<file path="config.mk">
export PLATFORM = ihp-sg13g2
export DESIGN_NAME = axi_lite_arbiter_2to1
export DESIGN_NICKNAME = d
export VERILOG_FILES = /design/src/rtl/axi_lite_arbiter_2to1.sv
export SDC_FILE = /design/constraint.sdc
export NUM_CORES = 1
export LEC_CHECK = 0
export ABC_AREA = 1
export BUFFER_PORTS_ARGS = -buffer_cell sg13g2_buf_2
export CORE_ASPECT_RATIO = 1.75
export CORE_MARGIN = 18
export CORE_UTILIZATION = 27
export DETAILED_ROUTE_END_ITERATION = 7
export PLACE_DENSITY_LB_ADDON = 0.3
export SYNTH_ARGS = -nofsm -noshare
export SYNTH_HDL_FRONTEND = slang
export SYNTH_SLANG_ARGS = --single-unit
</file>
<file path="constraint.sdc">
create_clock -name aclk -period 2.9 [get_ports aclk]
set_input_delay 0.58 -clock aclk [delete_from_list [all_inputs] [get_ports aclk]]
set_output_delay 0.58 -clock aclk [all_outputs]
set_load 0.005 [all_outputs]
</file>
<file path="src/rtl/axi_lite_arbiter_2to1.sv">
// Two-master to one-slave AXI4-Lite arbiter, one outstanding transaction per grant.
// Define AXI_LITE_ARB_RR_EN for round-robin arbitration; fixed priority (master 0 wins) otherwise.
module axi_lite_arbiter_2to1 #(
  parameter int ADDR_WIDTH = 4
) (
  input  logic                  aclk,
  input  logic                  aresetn,
  input  logic [ADDR_WIDTH-1:0] s0_axi_awaddr,
  input  logic [2:0]            s0_axi_awprot,
  input  logic                  s0_axi_awvalid,
  output logic                  s0_axi_awready,
  input  logic [31:0]           s0_axi_wdata,
  input  logic [3:0]            s0_axi_wstrb,
  input  logic                  s0_axi_wvalid,
  output logic                  s0_axi_wready,
  output logic [1:0]            s0_axi_bresp,
  output logic                  s0_axi_bvalid,
  input  logic                  s0_axi_bready,
  input  logic [ADDR_WIDTH-1:0] s0_axi_araddr,
  input  logic [2:0]            s0_axi_arprot,
  input  logic                  s0_axi_arvalid,
  output logic                  s0_axi_arready,
  output logic [31:0]           s0_axi_rdata,
  output logic [1:0]            s0_axi_rresp,
  output logic                  s0_axi_rvalid,
  input  logic                  s0_axi_rready,
  input  logic [ADDR_WIDTH-1:0] s1_axi_awaddr,
  input  logic [2:0]            s1_axi_awprot,
  input  logic                  s1_axi_awvalid,
  output logic                  s1_axi_awready,
  input  logic [31:0]           s1_axi_wdata,
  input  logic [3:0]            s1_axi_wstrb,
  input  logic                  s1_axi_wvalid,
  output logic                  s1_axi_wready,
  output logic [1:0]            s1_axi_bresp,
  output logic                  s1_axi_bvalid,
  input  logic                  s1_axi_bready,
  input  logic [ADDR_WIDTH-1:0] s1_axi_araddr,
  input  logic [2:0]            s1_axi_arprot,
  input  logic                  s1_axi_arvalid,
  output logic                  s1_axi_arready,
  output logic [31:0]           s1_axi_rdata,
  output logic [1:0]            s1_axi_rresp,
  output logic                  s1_axi_rvalid,
  input  logic                  s1_axi_rready,
  output logic [ADDR_WIDTH-1:0] m_axi_awaddr,
  output logic [2:0]            m_axi_awprot,
  output logic                  m_axi_awvalid,
  input  logic                  m_axi_awready,
  output logic [31:0]           m_axi_wdata,
  output logic [3:0]            m_axi_wstrb,
  output logic                  m_axi_wvalid,
  input  logic                  m_axi_wready,
  input  logic [1:0]            m_axi_bresp,
  input  logic                  m_axi_bvalid,
  output logic                  m_axi_bready,
  output logic [ADDR_WIDTH-1:0] m_axi_araddr,
  output logic [2:0]            m_axi_arprot,
  output logic                  m_axi_arvalid,
  input  logic                  m_axi_arready,
  input  logic [31:0]           m_axi_rdata,
  input  logic [1:0]            m_axi_rresp,
  input  logic                  m_axi_rvalid,
  output logic                  m_axi_rready,
  output logic                  arb_busy,
  output logic                  arb_grant
);

  typedef enum logic [2:0] {S_IDLE, S_WR_ADDR, S_WR_RESP, S_RD_ADDR, S_RD_DATA} state_t;

  state_t r_state, w_state_nxt;
  logic   r_grant, w_grant_nxt;
  logic   r_last, w_last_nxt;
  logic   r_aw_done, w_aw_done_nxt;
  logic   r_w_done, w_w_done_nxt;

  logic [1:0] w_wr_req, w_req;
  logic       w_pick;

  logic [ADDR_WIDTH-1:0] w_sel_awaddr, w_sel_araddr;
  logic [2:0]            w_sel_awprot, w_sel_arprot;
  logic [31:0]           w_sel_wdata;
  logic [3:0]            w_sel_wstrb;
  logic w_sel_awvalid, w_sel_wvalid, w_sel_bready, w_sel_arvalid, w_sel_rready;
  logic w_aw_fire, w_w_fire;

  logic [1:0]       w_awready, w_wready, w_bvalid, w_arready, w_rvalid;
  logic [1:0][1:0]  w_bresp, w_rresp;
  logic [1:0][31:0] w_rdata;

  assign w_wr_req = {s1_axi_awvalid & s1_axi_wvalid, s0_axi_awvalid & s0_axi_wvalid};
  assign w_req    = w_wr_req | {s1_axi_arvalid, s0_axi_arvalid};

`ifdef AXI_LITE_ARB_RR_EN
  assign w_pick = (w_req[0] & w_req[1]) ? ~r_last : w_req[1];
`else
  assign w_pick = ~w_req[0];
`endif

  assign w_sel_awaddr  = r_grant ? s1_axi_awaddr  : s0_axi_awaddr;
  assign w_sel_awprot  = r_grant ? s1_axi_awprot  : s0_axi_awprot;
  assign w_sel_awvalid = r_grant ? s1_axi_awvalid : s0_axi_awvalid;
  assign w_sel_wdata   = r_grant ? s1_axi_wdata   : s0_axi_wdata;
  assign w_sel_wstrb   = r_grant ? s1_axi_wstrb   : s0_axi_wstrb;
  assign w_sel_wvalid  = r_grant ? s1_axi_wvalid  : s0_axi_wvalid;
  assign w_sel_bready  = r_grant ? s1_axi_bready  : s0_axi_bready;
  assign w_sel_araddr  = r_grant ? s1_axi_araddr  : s0_axi_araddr;
  assign w_sel_arprot  = r_grant ? s1_axi_arprot  : s0_axi_arprot;
  assign w_sel_arvalid = r_grant ? s1_axi_arvalid : s0_axi_arvalid;
  assign w_sel_rready  = r_grant ? s1_axi_rready  : s0_axi_rready;

  // Completed AW/W handshakes are masked so each is presented to the slave once.
  assign w_aw_fire = w_sel_awvalid & ~r_aw_done & m_axi_awready;
  assign w_w_fire  = w_sel_wvalid  & ~r_w_done  & m_axi_wready;

  // NOTE: sequential state uses non-blocking assignments so every register samples pre-edge values.
  always_ff @(posedge aclk or negedge aresetn) begin
    if (!aresetn) begin
      r_state   <= S_IDLE;
      r_grant   <= 1'b0;
      r_last    <= 1'b1;
      r_aw_done <= 1'b0;
      r_w_done  <= 1'b0;
    end else begin
      r_state   <= w_state_nxt;
      r_grant   <= w_grant_nxt;
      r_last    <= w_last_nxt;
      r_aw_done <= w_aw_done_nxt;
      r_w_done  <= w_w_done_nxt;
    end
  end

  // NOTE: every output of this block gets a default first, so no path can infer a latch.
  always_comb begin
    w_state_nxt   = r_state;
    w_grant_nxt   = r_grant;
    w_last_nxt    = r_last;
    w_aw_done_nxt = r_aw_done;
    w_w_done_nxt  = r_w_done;
    m_axi_awaddr  = '0;
    m_axi_awprot  = '0;
    m_axi_awvalid = 1'b0;
    m_axi_wdata   = '0;
    m_axi_wstrb   = '0;
    m_axi_wvalid  = 1'b0;
    m_axi_bready  = 1'b0;
    m_axi_araddr  = '0;
    m_axi_arprot  = '0;
    m_axi_arvalid = 1'b0;
    m_axi_rready  = 1'b0;
    w_awready     = '0;
    w_wready      = '0;
    w_bvalid      = '0;
    w_bresp       = '0;
    w_arready     = '0;
    w_rvalid      = '0;
    w_rresp       = '0;
    w_rdata       = '0;
    unique case (r_state)
      S_IDLE: begin
        if (|w_req) begin
          w_grant_nxt = w_pick;
          w_state_nxt = w_wr_req[w_pick] ? S_WR_ADDR : S_RD_ADDR;
        end
      end
      S_WR_ADDR: begin
        m_axi_awaddr       = w_sel_awaddr;
        m_axi_awprot       = w_sel_awprot;
        m_axi_awvalid      = w_sel_awvalid & ~r_aw_done;
        m_axi_wdata        = w_sel_wdata;
        m_axi_wstrb        = w_sel_wstrb;
        m_axi_wvalid       = w_sel_wvalid & ~r_w_done;
        w_awready[r_grant] = m_axi_awready & ~r_aw_done;
        w_wready[r_grant]  = m_axi_wready & ~r_w_done;
        w_aw_done_nxt      = r_aw_done | w_aw_fire;
        w_w_done_nxt       = r_w_done | w_w_fire;
        if (w_aw_done_nxt && w_w_done_nxt) begin
          w_state_nxt   = S_WR_RESP;
          w_aw_done_nxt = 1'b0;
          w_w_done_nxt  = 1'b0;
        end
      end
      S_WR_RESP: begin
        m_axi_bready      = w_sel_bready;
        w_bvalid[r_grant] = m_axi_bvalid;
        w_bresp[r_grant]  = m_axi_bresp;
        if (m_axi_bvalid && w_sel_bready) begin
          w_state_nxt = S_IDLE;
          w_last_nxt  = r_grant;
        end
      end
      S_RD_ADDR: begin
        m_axi_araddr       = w_sel_araddr;
        m_axi_arprot       = w_sel_arprot;
        m_axi_arvalid      = w_sel_arvalid;
        w_arready[r_grant] = m_axi_arready;
        if (w_sel_arvalid && m_axi_arready) w_state_nxt = S_RD_DATA;
      end
      S_RD_DATA: begin
        m_axi_rready      = w_sel_rready;
        w_rvalid[r_grant] = m_axi_rvalid;
        w_rresp[r_grant]  = m_axi_rresp;
        w_rdata[r_grant]  = m_axi_rdata;
        if (m_axi_rvalid && w_sel_rready) begin
          w_state_nxt = S_IDLE;
          w_last_nxt  = r_grant;
        end
      end
      default: w_state_nxt = S_IDLE;
    endcase
  end

  assign s0_axi_awready = w_awready[0];
  assign s0_axi_wready  = w_wready[0];
  assign s0_axi_bvalid  = w_bvalid[0];
  assign s0_axi_bresp   = w_bresp[0];
  assign s0_axi_arready = w_arready[0];
  assign s0_axi_rvalid  = w_rvalid[0];
  assign s0_axi_rresp   = w_rresp[0];
  assign s0_axi_rdata   = w_rdata[0];
  assign s1_axi_awready = w_awready[1];
  assign s1_axi_wready  = w_wready[1];
  assign s1_axi_bvalid  = w_bvalid[1];
  assign s1_axi_bresp   = w_bresp[1];
  assign s1_axi_arready = w_arready[1];
  assign s1_axi_rvalid  = w_rvalid[1];
  assign s1_axi_rresp   = w_rresp[1];
  assign s1_axi_rdata   = w_rdata[1];

  assign arb_busy  = (r_state != S_IDLE);
  assign arb_grant = r_grant;

endmodule

</file>
==> flow_summary.toml, run 1 <==
[floorplanning]
placeableCoreArea_mm2 = 0.0120
chipHeight_um = 183
floorplan.tapcells = 0
die_w_um = 120
initial_standard_cell_utilization_of_the_core = 0.276
design.portCount = 292
floorplan.die_area_mm2 = 0.0219
core.rowCount = 38

[final_layout]
drive_above_1_share = 0.453
layout.nets = 839
layout_commonest_cell = "buf_2"
layout.cells.most_common_list = "293 x buf_2, 93 x inv_1, 90 x nand2_1"
insertedDiodeCount = 0
area.growth.synth_to_final_pct = 76.1

[route]
first_pass_iters = 4
route.final.wire_length_mm = 15.5
drcViolationCount = 0
metal4_wire_length_um = 192
final_antenna_net_count = 0
post_drt_via_cell_ratio = 4.55
drt_iter0_markers = 147
detailroute.via_count = 3109
metal2Wirelength_mm = 7.47
post_drt_wl_per_cell_um = 22.7
dr_wl_metal3_mm = 7.88

[power]
irDropWorstVdd_mv = 2.07
comb_power_share = 0.727
swShare = 0.454
p_seq_frac = 0.178
p_leak_uw = 0.420
net-switching-power_uw = 483
clockPowerShare = 0.095
power_per_cell_area_mw_per_mm2 = 182
int_power_uw = 581

[global_route]
antenna_found_initial = 0
number_of_global_route_vias_before_repair = 2999
grt_remaining_overflow = 0
track_usage = 0.0905
pin_count_of_the_biggest_net_entering_global_routing = 9
grt_first_pass_wirelength_mm = 21.7

[sta]
final.setup.tns_ns = 0
final_min_period_over_clock_period = 0.757
final_max_slew_viol_count = 0
drv_fanout = 0
finalWorstSetupSlack_ns = 0.706
worst_slew_margin_rel = 0.865
setup_violations = 0
maxClockFrequency_mhz = 456
finalCriticalPeriod_ns = 2.19
tightestPinTransition_ns = 0.338
grt_setup_unrepaired = "no"
finalHoldViolations = 0
skew_ns = 0.000560

[clock_tree]
ctsRootBufferMaster = "buf_8"
cts_post_setup_buffers_inserted = 0
cts_max_level = 1
ctsHoldBuffers = 0
cts_made_buffers = 3
cts.clk_slew.worst_paths_ns = 0.02
clkSinkCount = 6
ctsLongestPathBuffers = 2
clk-insertion-delay-late_ns = 0.12
cts_resized = 0
tritoncts = "built"

[worst_hold_path]
timing.hold.worst.class = "register to register"
holdPathStages = 2

[worst_setup_path]
cp_cell_sequence = "nand3_1, nor2_2, buf_2, buf_2, buf_1, nand2_1, o21ai_1, buf_2"
crit_top_cell = "buf_2"
worst_ep_required_time_ns = 2.32
critPathLaunchType = "register"
max_stage_delay_ns = 0.33
timing.critical_path.fanout_max = 8
cp_num_cells = 8
crit_family = "simple AND/OR/NAND/NOR gates"
setup.worst_path.class = "register to output port"
worst_ep_arrival_time_ns = 1.61
critPathSlowestCell = "nand3_1"
timing.reg2reg.worst_path_depth = 12
critical_path.n_buffers_inverters = 4
worst_setup_path_end_kind = "output port"

[yosys]
synth.area.mux_share = 0
synth_simple_gate_area_share = 0.469
net_count_after_synthesis = 534
synthCells = 381
main_area_contributors_after_synthesis = "nand2_1 20%, nor2_1 17%, inv_1 15%"
synth-seq-area-share = 0.0887
combinational_family_with_the_most_area_after_synthesis = "simple AND/OR/NAND/NOR gates"
ys_seq_elements = 6
synth_cell_type_count = 21
post_synth_instance_area_mm2 = 0.00331
synth_compound_area_frac = 0.156
synthDominantCellAreaShare = 0.197
synth.avg_cell_area_um2 = 8.70
yosys.area_share.xor_xnor = 0
cell_taking_the_most_area_after_synthesis = "nand2_1"
synth_warnings = 1

[placed_design]
dp_hpwl_mm = 14.4
pre_cts_setup_slack_ns = 0.816
routabilityCongestion = 0.624
io_buffers = 291

[outcome]
status = "complete, no violations"

[run]
drv.max_cap_violation_count = 0
-- final timing paths --
path                             from               to  slack [ns]
min in group asynchronous     aresetn       r_state[2]        0.69
max                        r_state[0]  m_axi_wdata[21]        0.71
max in group asynchronous     aresetn       r_state[0]        2.18
min reg2reg                  r_w_done         r_w_done        0.36
min                          r_w_done         r_w_done        0.36
max reg2reg                 arb_grant       r_state[0]        1.48
-- state kept, by name, summed over array words and instances (netlist names) --
name,flops
r_w_done,1
r_state,3
arb_grant,1
r_aw_done,1
-- cells in the mapped netlist (all sizes together) --
master and n:
dfrbpq 6, nand2 95, nor2 79, o21ai 47, nand2b 4, nor2b 1
nor3 16, buf 20, inv 97, a21oi 10, and2 2, nand3 4
-- through the flow --
stage	instances	instance area, µm²	hold slack [ns]	power, µW	util
2_1_floorplan	381	3310	0.304	667	-
3_3_place_gp	681	5770	0.332	954	0.481
3_5_place_dp	681	5770	0.355	968	0.481
4_1_cts	684	5840	0.360	1070	0.487
5_1_grt	684	5840	0.387	1170	0.487
6_report	684	5840	0.357	1060	0.487
-- worst register-to-register path, stage by stage, from the launching register on --
cell and delay [ns]:
dfrbpq_1 0.24, buf_1 0.20, buf_1 0.19, buf_1 0.17, nand2_1 0.07, nand2_1 0.06, nand2_1 0.05, nand2_1 0.04
nand2_2 0.06, nor2_2 0.07, nand2_1 0.06, nand2_1 0.04, nand2_1 0.04
-- kinds of logic after synthesis --
family          count (synthesis)
simple gates                  201
flops                           6
buf+inv                       117
compound gates                 57
-- area by class of cell --
type,count,area [µm²]
fill,797,6160
timing repair buffer,320,2850
multi-input combinational,258,2070
inverter,97,546
sequential,6,294
clock buffer,3,70.8
-- power by group through the flow --
stage          clock, µW  combinational [µW]  sequential (µW)
4_1_cts              102                 781              190
5_1_grt              105                 867              195
2_1_floorplan          0                 482              185
6_report             101                 774              189
3_5_place_dp           0                 777              190
3_3_place_gp           0                 766              189
-- per-layer routing --
layer / track usage / part of all wire
Metal5: 0 / 0
Metal4: 0 / 0.012
Metal2: 0.210 / 0.48
Metal3: 0.157 / 0.51
(Power assumes the default switching activity.)
==> run 2: changes to the inputs <==
clock period = 2.19 ns   (was 2.9 ns; I/O delays follow)
==> run 2 against run 1 <==
Net effect:
- sequential cell count is the same
- worst setup slack lost 0.48 ns
- sequential power grew 32%
- sequential share of layout area is essentially flat
- critical endpoint is now m_axi_wstrb[1]
- largest cell class unchanged
- non-clock buffer count grew 2
- via count shrank 0.55%
- highest routed layer unchanged
- critical path depth shrank 1
- combinational power grew 33%
- cell count grew 0.29%
==> flow_summary.toml, run 2 (synthesis results as in run 1) <==
[floorplanning]
core.rowCount = 38
placeableCoreArea_mm2 = 0.0120
floorplan.die_area_mm2 = 0.0219
initial_standard_cell_utilization_of_the_core = 0.276
die_w_um = 120
chipHeight_um = 183
floorplan.tapcells = 0
design.portCount = 292

[worst_setup_path]
critPathLaunch = "r_state[0]"
critPathSlowestCell = "nand3_1"
worst_ep_required_time_ns = 1.75
cp_num_cells = 7
rrSetupSlack_ns = 0.80
crit_top_cell = "buf_1"
timing.reg2reg.worst_path_depth = 12
crit_path_end = "m_axi_wstrb[1]"
critPathLaunchType = "register"
crit_family = "simple AND/OR/NAND/NOR gates"
worst_r2r_startpoint = "arb_grant"
setup.worst_path.class = "register to output port"
timing.critical_path.fanout_max = 8
max_stage_delay_ns = 0.33
worst_ep_arrival_time_ns = 1.53
critical_path.n_buffers_inverters = 3
regToRegEndpoint = "r_state[1]"
cp_cell_sequence = "nand3_1, nor2_2, buf_1, buf_1, nand2_1, o21ai_1, buf_2"
worst_setup_path_end_kind = "output port"

[clock_tree]
clk-insertion-delay-late_ns = 0.12
cts_max_level = 1
cts.clk_slew.worst_paths_ns = 0.02
cts_post_setup_buffers_inserted = 0
tritoncts = "built"
cts_resized = 0
ctsLongestPathBuffers = 2
ctsRootBufferMaster = "buf_8"
cts_made_buffers = 3
clkSinkCount = 6
ctsHoldBuffers = 0

[global_route]
grt_first_pass_wirelength_mm = 21.9
track_usage = 0.0908
grt_remaining_overflow = 0
pin_count_of_the_biggest_net_entering_global_routing = 9
number_of_global_route_vias_before_repair = 2960
antenna_found_initial = 0

[sta]
tightestPinTransition_ns = 0.348
finalWorstSetupSlack_ns = 0.221
worst_slew_margin_rel = 0.861
maxClockFrequency_mhz = 508
final_max_slew_viol_count = 0
setup_violations = 0
finalCriticalPeriod_ns = 1.97
skew_ns = 0.00175
finalHoldViolations = 0
drv_fanout = 0
finalHoldWorstSlack_ns = 0.342
grt_setup_unrepaired = "no"
final.setup.tns_ns = 0
final_min_period_over_clock_period = 0.899

[final_layout]
largest_register_ff_count = 3
layout_commonest_cell = "buf_2"
insertedDiodeCount = 0
layout.cells.most_common_list = "293 x buf_2, 93 x inv_1, 90 x nand2_1"
largest-register = "r_state"
layout.nets = 841
area.growth.synth_to_final_pct = 76.5
drive_above_1_share = 0.452

[power]
power_per_cell_area_mw_per_mm2 = 242
p_leak_uw = 0.420
irDropWorstVdd_mv = 5.99

[route]
post_drt_wl_per_cell_um = 22.9
final_antenna_net_count = 0
route.final.wire_length_mm = 15.7
drt_iter0_markers = 194
post_drt_via_cell_ratio = 4.51
detailroute.via_count = 3092
first_pass_iters = 4
drcViolationCount = 0

[run]
drv.max_cap_violation_count = 0

[worst_hold_path]
timing.hold.worst.class = "register to register"

[placed_design]
pre_cts_setup_slack_ns = 0.337
routabilityCongestion = 0.642
io_buffers = 291
dp_hpwl_mm = 14.5

[outcome]
status = "complete, no violations"
## run 2: cell count changes in the layout (fill, tap and decap cells not counted), sizes merged
cell and delta:
buf +2
## run 2: cell type report
type,instances,area [µm²]
flip-flops and latches,6,294
multi-input cells,258,2070
inverters,97,546
fillers,798,6150
clock buffers,3,70.8
repair buffers,322,2870
## run 2: how the worst min path moves through the flow
stage                 endpoint        from  cells after the start  slack (ns)
global route        r_state[0]  r_state[0]                      2        0.36
CTS                 r_state[0]  r_state[0]                      2        0.35
finish              r_state[0]  r_state[0]                      2        0.34
floorplan             r_w_done    r_w_done                      2        0.30
detailed placement  r_state[0]  r_state[0]                      2        0.34
global placement    r_state[0]  r_state[0]                      2        0.33
## run 2: routing by layer
layer,vias to the layer above,global-route usage,routed length (µm)
Metal2,1307,0.214,7680
Metal4,0,0,282
Metal5,-,0,0
Metal3,56,0.155,7750
Metal1,1729,-,-
## run 2: power breakdown
part | internal, µW | switching [µW]
Sequential | 214 | 36.1
Clock | 100 | 32.7
Combinational | 458 | 573
## run 2: worst min-delay path: stages (launching register included)
cell and delay, ns:
dfrbpq_1 0.21, nand2_1 0.06, nand2_1 0.04
## run 2: through the flow
step	instances	power [µW]	instance area (µm²)	util
floorplan	381	883	3310	-
global placement	683	1270	5780	0.482
detailed placement	683	1290	5780	0.482
CTS	686	1430	5850	0.488
global route	686	1550	5850	0.488
finish	686	1410	5850	0.488
